<file path="src/rtl/clock_mode_ctrl.sv">
// rtl/clock_mode_ctrl.sv - mode sequencing, set-mode stepping, auto-repeat, timeout and blink for the clock counters
module clock_mode_ctrl #(
  parameter int HOLD_TICKS = 8,
  parameter int TIMEOUT_S  = 16
) (
  input  logic       clk,
  input  logic       rst,
  input  logic       tick_1hz,
  input  logic       tick_4hz,
  input  logic       btn_mode,
  input  logic       btn_inc,
  input  logic       sec_at59,
  input  logic       min_at59,
  output logic       sec_step,
  output logic       min_step,
  output logic       hr_step,
  output logic       sec_clr,
  output logic [1:0] mode,
  output logic       blink
);

  typedef enum logic [1:0] {
    RUN     = 2'b00,
    SET_HR  = 2'b01,
    SET_MIN = 2'b10,
    SET_SEC = 2'b11
  } mode_t;

  localparam int HW = $clog2(HOLD_TICKS + 1);
  localparam int TW = (TIMEOUT_S > 1) ? $clog2(TIMEOUT_S) : 1;
  localparam logic [HW-1:0] HOLD_MAX = HW'(HOLD_TICKS);
  localparam logic [TW-1:0] TO_LAST  = TW'(TIMEOUT_S - 1);

  mode_t         mode_q, mode_d;
  logic          mode_prev_q, inc_prev_q;
  logic [HW-1:0] hold_cnt_q, hold_cnt_d;
  logic [TW-1:0] to_cnt_q, to_cnt_d;
  logic          blink_q, blink_d;
  logic          blink_div_q, blink_div_d;
  logic          sec_step_q, sec_step_d;
  logic          min_step_q, min_step_d;
  logic          hr_step_q, hr_step_d;
  logic          sec_clr_q, sec_clr_d;

  logic mode_rise, inc_rise, inc_evt, in_set, repeat_mode, repeat_hit, timeout_hit, mode_change;

  assign mode_rise   = btn_mode & ~mode_prev_q;
  assign inc_rise    = btn_inc & ~inc_prev_q;
  assign inc_evt     = inc_rise & ~mode_rise;
  assign in_set      = (mode_q != RUN);
  assign repeat_mode = (mode_q == SET_HR) || (mode_q == SET_MIN);
  assign repeat_hit  = repeat_mode && btn_inc && tick_4hz && (hold_cnt_q == HOLD_MAX);
  // Any inc activity keeps the set mode alive, even on the expiring tick.
  assign timeout_hit = in_set && tick_1hz && !btn_inc && (to_cnt_q == TO_LAST);
  assign mode_change = (mode_d != mode_q);

  always_ff @(posedge clk or posedge rst) begin
    if (rst) begin
      mode_q      <= RUN;
      mode_prev_q <= 1'b1;
      inc_prev_q  <= 1'b1;
      hold_cnt_q  <= '0;
      to_cnt_q    <= '0;
      blink_q     <= 1'b1;
      blink_div_q <= 1'b0;
      sec_step_q  <= 1'b0;
      min_step_q  <= 1'b0;
      hr_step_q   <= 1'b0;
      sec_clr_q   <= 1'b0;
    end else begin
      mode_q      <= mode_d;
      mode_prev_q <= btn_mode;
      inc_prev_q  <= btn_inc;
      hold_cnt_q  <= hold_cnt_d;
      to_cnt_q    <= to_cnt_d;
      blink_q     <= blink_d;
      blink_div_q <= blink_div_d;
      sec_step_q  <= sec_step_d;
      min_step_q  <= min_step_d;
      hr_step_q   <= hr_step_d;
      sec_clr_q   <= sec_clr_d;
    end
  end

  always_comb begin
    mode_d      = mode_q;
    sec_step_d  = 1'b0;
    min_step_d  = 1'b0;
    hr_step_d   = 1'b0;
    sec_clr_d   = 1'b0;
    case (mode_q)
      RUN: begin
        sec_step_d = tick_1hz;
        min_step_d = tick_1hz & sec_at59;
        hr_step_d  = tick_1hz & sec_at59 & min_at59;
        if (mode_rise) mode_d = SET_HR;
      end
      SET_HR: begin
        hr_step_d = inc_evt | repeat_hit;
        if (mode_rise)        mode_d = SET_MIN;
        else if (timeout_hit) mode_d = RUN;
      end
      SET_MIN: begin
        min_step_d = inc_evt | repeat_hit;
        if (mode_rise)        mode_d = SET_SEC;
        else if (timeout_hit) mode_d = RUN;
      end
      default: begin
        sec_clr_d = inc_evt;
        if (mode_rise || timeout_hit) mode_d = RUN;
      end
    endcase
  end

  always_comb begin
    hold_cnt_d = hold_cnt_q;
    if (mode_change || !btn_inc || !repeat_mode) begin
      hold_cnt_d = '0;
    end else if (tick_4hz && (hold_cnt_q != HOLD_MAX)) begin
      hold_cnt_d = hold_cnt_q + HW'(1);
    end

    to_cnt_d = to_cnt_q;
    if (mode_change || !in_set || mode_rise || inc_rise || btn_inc) begin
      to_cnt_d = '0;
    end else if (tick_1hz) begin
      to_cnt_d = to_cnt_q + TW'(1);
    end

    // Divider halves tick_4hz so the field blinks at 1 Hz.
    blink_d     = blink_q;
    blink_div_d = blink_div_q;
    if (mode_change || !in_set) begin
      blink_d     = 1'b1;
      blink_div_d = 1'b0;
    end else if (tick_4hz) begin
      blink_div_d = ~blink_div_q;
      if (blink_div_q) blink_d = ~blink_q;
    end
  end

  assign sec_step = sec_step_q;
  assign min_step = min_step_q;
  assign hr_step  = hr_step_q;
  assign sec_clr  = sec_clr_q;
  assign mode     = mode_q;
  assign blink    = blink_q;

endmodule

</file>
<file path="config.mk">
export PLATFORM = ihp-sg13g2
export DESIGN_NAME = clock_mode_ctrl
export DESIGN_NICKNAME = d
export VERILOG_FILES = /design/src/rtl/clock_mode_ctrl.sv
export SDC_FILE = /design/constraint.sdc
export NUM_CORES = 1
export LEC_CHECK = 0
export BUFFER_PORTS_ARGS = -buffer_cell sg13g2_buf_2
export CAP_MARGIN = 30
export CORE_AREA = 17 17 80 83
export CTS_CLUSTER_DIAMETER = 200
export DETAILED_ROUTE_END_ITERATION = 10
export DIE_AREA = 0 0 97 100
export MAX_ROUTING_LAYER = Metal4
export PLACE_DENSITY = 0.59
export SLEW_MARGIN = 10
export SYNTH_ARGS = -nofsm -noshare
export SYNTH_HDL_FRONTEND = slang
export SYNTH_SLANG_ARGS = --single-unit
</file>
<file path="constraint.sdc">
create_clock -name clk -period 1.15 [get_ports clk]
set_input_delay 0.23 -clock clk [delete_from_list [all_inputs] [get_ports clk]]
set_output_delay 0.23 -clock clk [all_outputs]
set_load 0.05 [all_outputs]
</file>
* After elaboration in Yosys (flattened, before gate mapping) *
Index checks and enable logic that the tools add are counted.

cells by class
  $add $sub $neg = 2
  equal/unequal tests = 6
  multiplexer cells = 19
  bitwise gates (word level) = 11
  reduce and logical (&&, ||, !) cells = 26

operators by type and width
  cell                   number
  $mux W4                4
  $mux W2                5
  $reduce_bool A2 Y1     5
  $add A4 B1 Y4 const B  2
  $eq A4 B4 Y1 const B   2
  $logic_or A1 B1 Y1     8
  $logic_and A1 B1 Y1    7
  $mux W1                7
  $pmux W2 S3            1
  $and A1 B1 Y1          5
  $not A1 Y1             5
  $ne A4 B4 Y1 const B   1
  $pmux W1 S2            2
  $logic_not A1 Y1       3
  $reduce_or A3 Y1       1
  $eq A2 B1 Y1 const B   1
  $eq A2 B2 Y1 const B   1
  $logic_not A2 Y1       1
  $ne A2 B2 Y1           1
  $reduce_and A2 Y1      1
  $or A1 B1 Y1           1

word-level totals
  register bits = 18
  output and inout port bits = 7

* Longest topological paths before layout *
Gate-level depths: netlist (run 1).

  depth in word-level cells = 13
  gate-level depth with buffers = 3
  depth with buffers taken out = 3

* Least setup slack after synthesis (run 1) *
OpenSTA, ideal clock, no wires.

  kind = reg2reg
  start point = register mode_q[0] (netlist: mode[0])
  end point = register hold_cnt_q[0]
  setup time = 128 ps
  arrival time = 769 ps
  data required time = 1,022 ps
  path slack = 253 ps
  stages on the path, launching flop included = 4
  period minus slack after synthesis = 897 ps
  cell sequence = dfrbpq_1 -> xor2_1 -> nand3_1 -> a21oi_1

between the ends
  cells in the longest elaborated chain, start to end = 11
  elaborated cells between the ends (all ways) = 21
  classes of those cells = 3 x eq/ne; 7 x mux; 11 x reduce/logical

RTL lines
  element                                               line           text
  from (decl)                                           34             mode_t mode_q, mode_d;
  from (signal assigned)                                71             mode_q <= mode_d;
  $reduce_bool A2 Y1                                    50             assign in_set = (mode_q != RUN);
  $logic_and A1 B1 Y1 (3 in a row)                      54             assign timeout_hit = in_set && tick_1hz && !btn_inc && (to_cnt_q == TO_LAST);
  $mux W2 / $logic_or A1 B1 Y1 (equally long branches)  101, 106, 110
  $mux W2 (on tied branches)                            105, 100, 110
  $pmux W2 S3                                           91             case (mode_q)
  $ne A2 B2 Y1                                          55             assign mode_change = (mode_d != mode_q);
  $logic_or A1 B1 Y1                                    117            if (mode_change || !btn_inc || !repeat_mode) begin
  $logic_or A1 B1 Y1 (*)                                117
  $mux W4 / $reduce_bool A2 Y1 (equally long branches)  --
  to (signal assigned)                                  74             hold_cnt_q <= hold_cnt_d;
  to (decl)                                             36             logic [HW-1:0] hold_cnt_q, hold_cnt_d;

Mark *: on every way between the ends. The rest lies on a longest branch, timed or not.
A chain may end at the register's enable or synchronous reset.

* Worst setup path in the final report (run 1) *
  start point = register mode_q[0] (netlist: mode[0])
  end point = output port mode[0]

RTL lines
  element    line  text
  to (decl)  18    output logic [1:0] mode,

No word-level cell between the ends.

==> reports/metrics.yaml, run 1 <==
final_area_sq_mm: 0.00172
cp-end-kind: "primary output"
port-buffer-count: 14
holdPathStages: 2
ios: 15
status: "finished, final reports clean"
fin_crit_ns: 0.875
pwr-share-comb: 0.179
leakagePower_nw: 133
initial_core_util: 0.397
rows: 16
timing.rr.end: "hold_cnt_q[0]"
crit_family: "flip-flops"
skew_ns: 0.00901
routed_wl_um: 2330
vias: 582
cts-buffers-inserted: 5
cts_htree_levels: 2
final_hold_viol_count: 0
crit_path_cell_trace: "buf_2"
taps: 0
grt_pass1_wl_um: 4040
fin_nets: 113
slowest_delay_ns: 0.27
grt_pass1_vias: 674
clock_latency_ns: 0.19
syn_nets: 89
clock_sinks: 18
max_cap_viol_count: 0
power.density_mw_per_mm2: 857
irDropWorstVdd_mv: 3.37
cp.depth: 1
slew_viol_final: 0
final_antenna_net_count: 0
die_height_um: 100
crit_type: "reg -> out"
vias_per_cell: 5.54
critPathRequiredTime_ns: 0.92
hold_class: "in -> reg"
setup_viol: 0
placed_area_sq_mm: 0.00166
crit_fanout: 7
r2r_start: "mode[0]"
design.core.area_sq_mm: 0.00377
r2r_slack_ns: 0.30
synth.distinct_cells: 20
slew_headroom: 0.908
layout-drive-gt1-share: 0.200
grt_setup_unrepaired: "no"
crit_start: "mode[0]"
cp_slowest_cell: "dfrbpq_1"
fin_crit_sh: 0.761
diodes: 0
avgRoutedWirePerCell_um: 22.2
grt_overflow: 0
syn_area_sq_mm: 0.00150
area_growth_pct: 14.8
dieArea_sq_mm: 0.00970
drc: 0
pwr-share-seq: 0.664
critPathBufInv: 1
cts_buffer_depth: 2
crit_path_end: "mode[0]"
root_buffer: "buf_2"
ctsResizeCount: 0
cts_setup_buffers: 0
arrival_ns: 0.65
grt_max_degree: 9
placed_cells: 98
p_int_mw: 1.12
final_cells: 105
max_freq_mhz: 1140
antenna_found_initial: 0
drtIter0Drc: 42
cts_tree: "built"
ys_seq_elements: 18
utilization: 0.456
p_switching_mw: 0.350
global_route.usage.total: 0.0575
ys_warn_count: 1
tightest_slew_ns: 0.231
hpwlAfterDp_um: 1810
reg2reg_depth: 3
die_w_um: 97
syn_inst: 81
drv_fanout: 0
startpoint_type: "flip-flop"
clkPwrFrac: 0.157
tns_ns: 0
ys_seq_area_frac: 0.588
syn_area_per_cell_sq_um: 18.5
finalWeightedCongestion: 0.586
p_sw_frac: 0.237
dr.pass1.iters: 3
cts.clk_slew.worst_paths_ns: 0.06
cts_hold_buf: 0
area by class of cell:
cell class	instances	area (sq um)
fill	236	2050
sequential	18	882
multi-input combinational	57	584
timing repair buffer	17	165
clock buffer	5	45.4
inverter	6	32.7
clock inverter	2	10.9
per-stage QoR:
| step | power, mW | hold slack [ns] | setup slack (ns) |
|---|---|---|---|
| 2_1_floorplan | 1.17 | 0.281 | 0.253 |
| 3_3_place_gp | 1.26 | 0.324 | 0.286 |
| 3_5_place_dp | 1.26 | 0.330 | 0.224 |
| 4_1_cts | 1.48 | 0.166 | 0.257 |
| 5_1_grt | 1.54 | 0.159 | 0.187 |
| 6_report | 1.47 | 0.170 | 0.275 |
layout by cell type (no fill, tap or decap):
cell      instances
or4_1             1
nand3b_1          2
and4_1            1
nand4_1           2
dfrbpq_1         18
a22oi_1           1
inv_1             8
o21ai_1           4
buf_1             2
nand2b_1          3
and2_1            4
or3_1             2
a21oi_1           2
xnor2_1           4
xor2_1            6
nor2b_1           1
nor2_1            8
buf_8             1
buf_2            19
nand3_1           5
nand2_1           8
nor4_1            2
nor3_2            1
kinds of logic (layout without fill, tap and decap cells):
logic type,count (synthesis),after routing,synth area share
simple gates,40,40,0.249
flops,18,18,0.588
xor+xnor,10,10,0.0969
compound gates,7,7,0.0436
buf+inv,6,30,0.0218
Yosys cell counts:
| master | number | area, sq um |
|---|---|---|
| a21oi_1 | 2 | 18.1 |
| a22oi_1 | 1 | 10.8 |
| and2_1 | 4 | 36.3 |
| and4_1 | 1 | 14.5 |
| dfrbpq_1 | 18 | 882 |
| inv_1 | 6 | 32.7 |
| nand2_1 | 8 | 58.1 |
| nand2b_1 | 3 | 27.2 |
| nand3_1 | 5 | 45.4 |
| nand3b_1 | 2 | 25.4 |
| nand4_1 | 2 | 21.8 |
| nor2_1 | 8 | 58.1 |
| nor2b_1 | 1 | 9.07 |
| nor3_2 | 1 | 16.3 |
| nor4_1 | 2 | 21.8 |
| o21ai_1 | 4 | 36.3 |
| or3_1 | 2 | 25.4 |
| or4_1 | 1 | 14.5 |
| xnor2_1 | 4 | 58.1 |
| xor2_1 | 6 | 87.1 |
sequential cells by signal, summed over array words and instances (netlist names):
name	cells
mode	2
sec_clr	1
mode_prev_q	1
blink_div_q	1
sec_step	1
inc_prev_q	1
to_cnt_q	4
min_step	1
hr_step	1
hold_cnt_q	4
blink	1
worst min path at each step:
| stage | startpoint | endpoint |
|---|---|---|
| 3_3_place_gp | hold_cnt_q[3] | hold_cnt_q[3] |
| 6_report | btn_mode | mode_prev_q |
| 3_5_place_dp | blink_div_q | blink_div_q |
| 2_1_floorplan | btn_inc | inc_prev_q |
| 5_1_grt | btn_mode | mode_prev_q |
| 4_1_cts | btn_mode | mode_prev_q |
layer usage:
layer | global-route usage | vias up | routed length [um]
Metal1 | - | 335 | -
Metal5 | - | - | 0
Metal4 | 0 | 0 | 10
Metal2 | 0.105 | 245 | 1320
Metal3 | 0.0642 | 2 | 1010
power by group through the flow:
stage | logic (mW) | registers [mW] | clock network (mW)
floorplan | 0.127 | 1.05 | 0
global placement | 0.266 | 0.993 | 0
detailed placement | 0.267 | 0.994 | 0
CTS | 0.268 | 0.980 | 0.236
global route | 0.292 | 0.987 | 0.263
finish | 0.264 | 0.979 | 0.232
No activity file was read; power rests on OpenSTA's default activity.
==> inputs of run 2 (changes only) <==
PLACE_DENSITY = 0.61   (was 0.59)
clock period = 0.8 ns   (was 1.15 ns; I/O delays follow)
==> run 2 against run 1 <==
First-iteration DRC count up 130%. Final cell count up 8.6%. Die area unchanged. Setup slack got worse by 0.25 ns. Global-route usage about the same. Worst hold slack got worse by 0.081 ns. Largest cell class unchanged. Highest routed layer unchanged.
==> reports/metrics.yaml, run 2 (synthesis results as in run 1) <==
status: "finished, final reports clean"
antenna_found_initial: 0
grt_max_degree: 9
cp-end-kind: "flip-flop"
diodes: 0
grt_setup_unrepaired: "yes"
multiInputGateArea_sq_um: 584
final_cell_mix: "22 x buf_2, 14 x dfrbpq_1"
dr.pass1.iters: 4
routed_wl_um: 2400
power.density_mw_per_mm2: 1210
root_buffer: "buf_2"
hpwlAfterDp_um: 1800
drc: 0
irDropWorstVdd_mv: 8.60
clock_sinks: 18
hold_class: "in -> reg"
p_sw_frac: 0.236
cts-buffers-inserted: 5
pwr-share-comb: 0.194
avgRoutedWirePerCell_um: 21.0
crit_type: "reg -> reg"
pwr-share-seq: 0.646
p_int_mw: 1.67
final_hold_viol_count: 0
vias_per_cell: 5.56
design.core.area_sq_mm: 0.00377
area_growth_pct: 20.0
clkPwrFrac: 0.160
cts.clk_slew.worst_paths_ns: 0.06
layout-drive-gt1-share: 0.246
finalPower_mw: 2.18
slew_viol_final: 0
max_cap_viol_count: 0
vias: 634
slew_headroom: 0.922
port-buffer-count: 14
n_fill_cell: 225
fin_nets: 121
drv_fanout: 0
grt_pass1_wl_um: 4070
tightest_slew_ns: 0.195
sequential_cell_area_sq_um: 889
cts_buffer_depth: 2
utilization: 0.476
tns_ns: 0
leakagePower_nw: 131
ios: 15
arrival_ns: 0.85
r2r_slack_ns: 0.03
initial_core_util: 0.397
grt_pass1_vias: 694
dieArea_sq_mm: 0.00970
global_route.usage.total: 0.0570
crit_fanout: 4
cts_hold_buf: 0
clock_latency_ns: 0.19
layout_commonest_cell: "buf_2"
die_height_um: 100
cts_tree: "built"
rows: 16
cts_htree_levels: 2
taps: 0
skew_ns: 0.00721
p_switching_mw: 0.515
max_freq_mhz: 1290
fin_crit_ns: 0.772
final_antenna_net_count: 0
die_w_um: 97
drtIter0Drc: 97
finalWeightedCongestion: 0.571
setup_viol: 0
grt_overflow: 0
fin_crit_sh: 0.965
critPathRequiredTime_ns: 0.87
startpoint_type: "flip-flop"
## run 2: cell count changes in the layout (fill, tap and decap cells not counted)
cell / before / now
buf_1: 2 / 8
dfrbpq_1: 18 / 14
dfrbpq_2: 0 / 4
buf_2: 19 / 22
## run 2: worst paths after layout
check                       startpoint          end  cells after the start
max                        to_cnt_q[0]      mode[1]                      3
min                           btn_mode  mode_prev_q                      2
max reg2reg                to_cnt_q[0]      mode[1]                      3
min reg2reg                    mode[0]      sec_clr                      1
max in group asynchronous          rst     sec_step                      3
min in group asynchronous          rst  mode_prev_q                      2
## run 2: cell type report
type,instances,share of cell area
Timing Repair Buffer,25,0.127
Clock inverter,2,0.00605
Sequential cell,18,0.494
Multi-Input combinational cell,57,0.325
Clock buffer,6,0.0293
Inverter,6,0.0182
## run 2: per-layer routing
layer	track usage	up-vias	routed length, um	part of all wire
Metal1	-	350	-	-
Metal2	0.105	273	1250	0.52
Metal3	0.0634	11	1100	0.46
Metal4	0	0	56	0.023
Metal5	-	-	0	0
## run 2: power by group through the flow
stage               sequential [mW]  clock, mW  combinational (mW)
global route                   1.42      0.400               0.463
finish                         1.41      0.349               0.423
floorplan                      1.51          0               0.182
detailed placement             1.43          0               0.401
global placement               1.43          0               0.401
CTS                            1.41      0.359               0.418
## run 2: worst max-delay path, cell delays in order (launching register included)
cell	delay [ns]
dfrbpq_2	0.21
nand4_1	0.17
nor3_2	0.18
o21ai_1	0.10
## run 2: per-stage QoR
stage | setup slack, ns | cells | cell area (sq um) | hold slack [ns]
floorplan | 0.0223 | 81 | 1500 | 0.211
global placement | 0.0444 | 104 | 1700 | 0.287
detailed placement | 0.0294 | 104 | 1700 | 0.290
CTS | 0.00222 | 112 | 1780 | 0.0877
global route | -0.0318 | 114 | 1800 | 0.0717
finish | 0.0277 | 114 | 1800 | 0.0899
## run 2: timing repair
| item | in CTS | in global routing |
|---|---|---|
| setup endpoints to repair | 1 | 13 |
| setup buffers | 0 | 2 |
| pin swaps | 0 | 8 |
| resized for setup | 2 | 3 |
| gates cloned | 0 | 0 |
==> inputs of run 3 (changes only) <==
MAX_ROUTING_LAYER = not set   (was Metal4)
RECOVER_POWER = 100   (was not set)
==> run 3 against run 2 <==
Clock power about the same. First-iteration DRC count decreased by 23%. Die area unchanged. Final area shrank 0.40%. Sequential cell count stayed put. Critical endpoint unchanged. Largest cell class unchanged. Highest routed layer unchanged.
==> reports/metrics.yaml, run 3 (synthesis results as in run 1) <==
status: "finished, final reports clean"
grt_setup_unrepaired: "yes"
startpoint_type: "flip-flop"
port-buffer-count: 14
fin_crit_sh: 0.979
final_cell_mix: "18 x buf_2, 14 x dfrbpq_1, 12 x buf_1"
slew_viol_final: 0
area_growth_pct: 19.5
vias: 614
cp-end-kind: "flip-flop"
max_cap_viol_count: 0
power.density_mw_per_mm2: 1210
grt_overflow: 0
drc: 0
cts_buffer_depth: 2
die_w_um: 97
taps: 0
global_route.usage.total: 0.0403
antenna_found_initial: 0
dieArea_sq_mm: 0.00970
vias_per_cell: 5.39
die_height_um: 100
layout-drive-gt1-share: 0.211
final_hold_viol_count: 0
dr.pass1.iters: 4
cts_htree_levels: 2
max_freq_mhz: 1280
hold_class: "in -> reg"
drtIter0Drc: 75
hpwlAfterDp_um: 1800
clock_latency_ns: 0.19
grt_pass1_wl_um: 4020
diodes: 0
grt_pass1_vias: 697
final_antenna_net_count: 0
fin_crit_ns: 0.783
root_buffer: "buf_2"
avgRoutedWirePerCell_um: 20.9
clock_sinks: 18
skew_ns: 0.00756
utilization: 0.475
critPathRequiredTime_ns: 0.87
finalPower_mw: 2.17
drv_fanout: 0
irDropWorstVdd_mv: 8.56
leakagePower_nw: 131
slew_headroom: 0.918
layout_commonest_cell: "buf_2"
design.core.area_sq_mm: 0.00377
cts-buffers-inserted: 5
crit_type: "reg -> reg"
finalWeightedCongestion: 0.459
initial_core_util: 0.397
tightest_slew_ns: 0.205
grt_max_degree: 9
cts_tree: "built"
hold_ws_ns: 0.115
ios: 15
final_area_sq_mm: 0.00179
arrival_ns: 0.85
cts.clk_slew.worst_paths_ns: 0.06
crit_fanout: 4
rows: 16
placed_area_sq_mm: 0.00170
setup_viol: 0
routed_wl_um: 2380
fin_nets: 121
## run 3: cell types whose count changed in the layout (fill, tap and decap cells not counted)
cell   previous run  this run
buf_1             8        12
buf_2            22        18
## run 3: cell type report
type                    instances  area, sq um
fillers                       228         1980
flip-flops and latches         18          889
multi-input cells              57          584
repair buffers                 25          221
clock buffers                   6         52.6
inverters                       6         32.7
clock inverters                 2         10.9
## run 3: report_power, final
| part | switching (mW) | internal (mW) | total [mW] |
|---|---|---|---|
| combinational | 0.256 | 0.163 | 0.418 |
| clock | 0.200 | 0.146 | 0.346 |
| sequential | 0.0546 | 1.36 | 1.41 |
| total | 0.511 | 1.66 | 2.17 |
## run 3: through the flow
step                      TNS [ns]  instances  setup slack, ns
after global placement           0        104           0.0444
after CTS                        0        112          0.00222
final                            0        114           0.0167
after floorplan                  0         81           0.0223
after detailed placement         0        104           0.0294
after global routing        -0.167        114          -0.0343
## run 3: worst paths after layout
| kind | start | slack (ns) | cells after the start | end |
|---|---|---|---|---|
| worst max-delay path | to_cnt_q[0] | 0.02 | 3 | mode[1] |
| min in group asynchronous | rst | 0.22 | 2 | mode_prev_q |
| worst min register to register | mode[0] | 0.32 | 1 | sec_clr |
| worst max register to register | to_cnt_q[0] | 0.02 | 3 | mode[1] |
| max in group asynchronous | rst | 0.30 | 3 | sec_step |
| worst min-delay path | btn_mode | 0.12 | 2 | mode_prev_q |
## run 3: repair_timing
action	CTS	global route
hold buffers	0	0
gates resized for setup	2	3
pin swaps	0	7
setup buffers	0	2
endpoints found under the setup margin	1	13
cloned	0	0
## run 3: layer usage
metal / GRT usage / vias up / routed length (um)
Metal3: 0.0642 / 2 / 1050
Metal5: 0 / - / 0
Metal4: 0 / 0 / 2
Metal2: 0.103 / 262 / 1330
Metal1: - / 350 / -
## run 3: critical path: stages (launching register included)
cell,delay [ns]
dfrbpq_2,0.21
nand4_1,0.17
nor3_2,0.18
o21ai_1,0.09
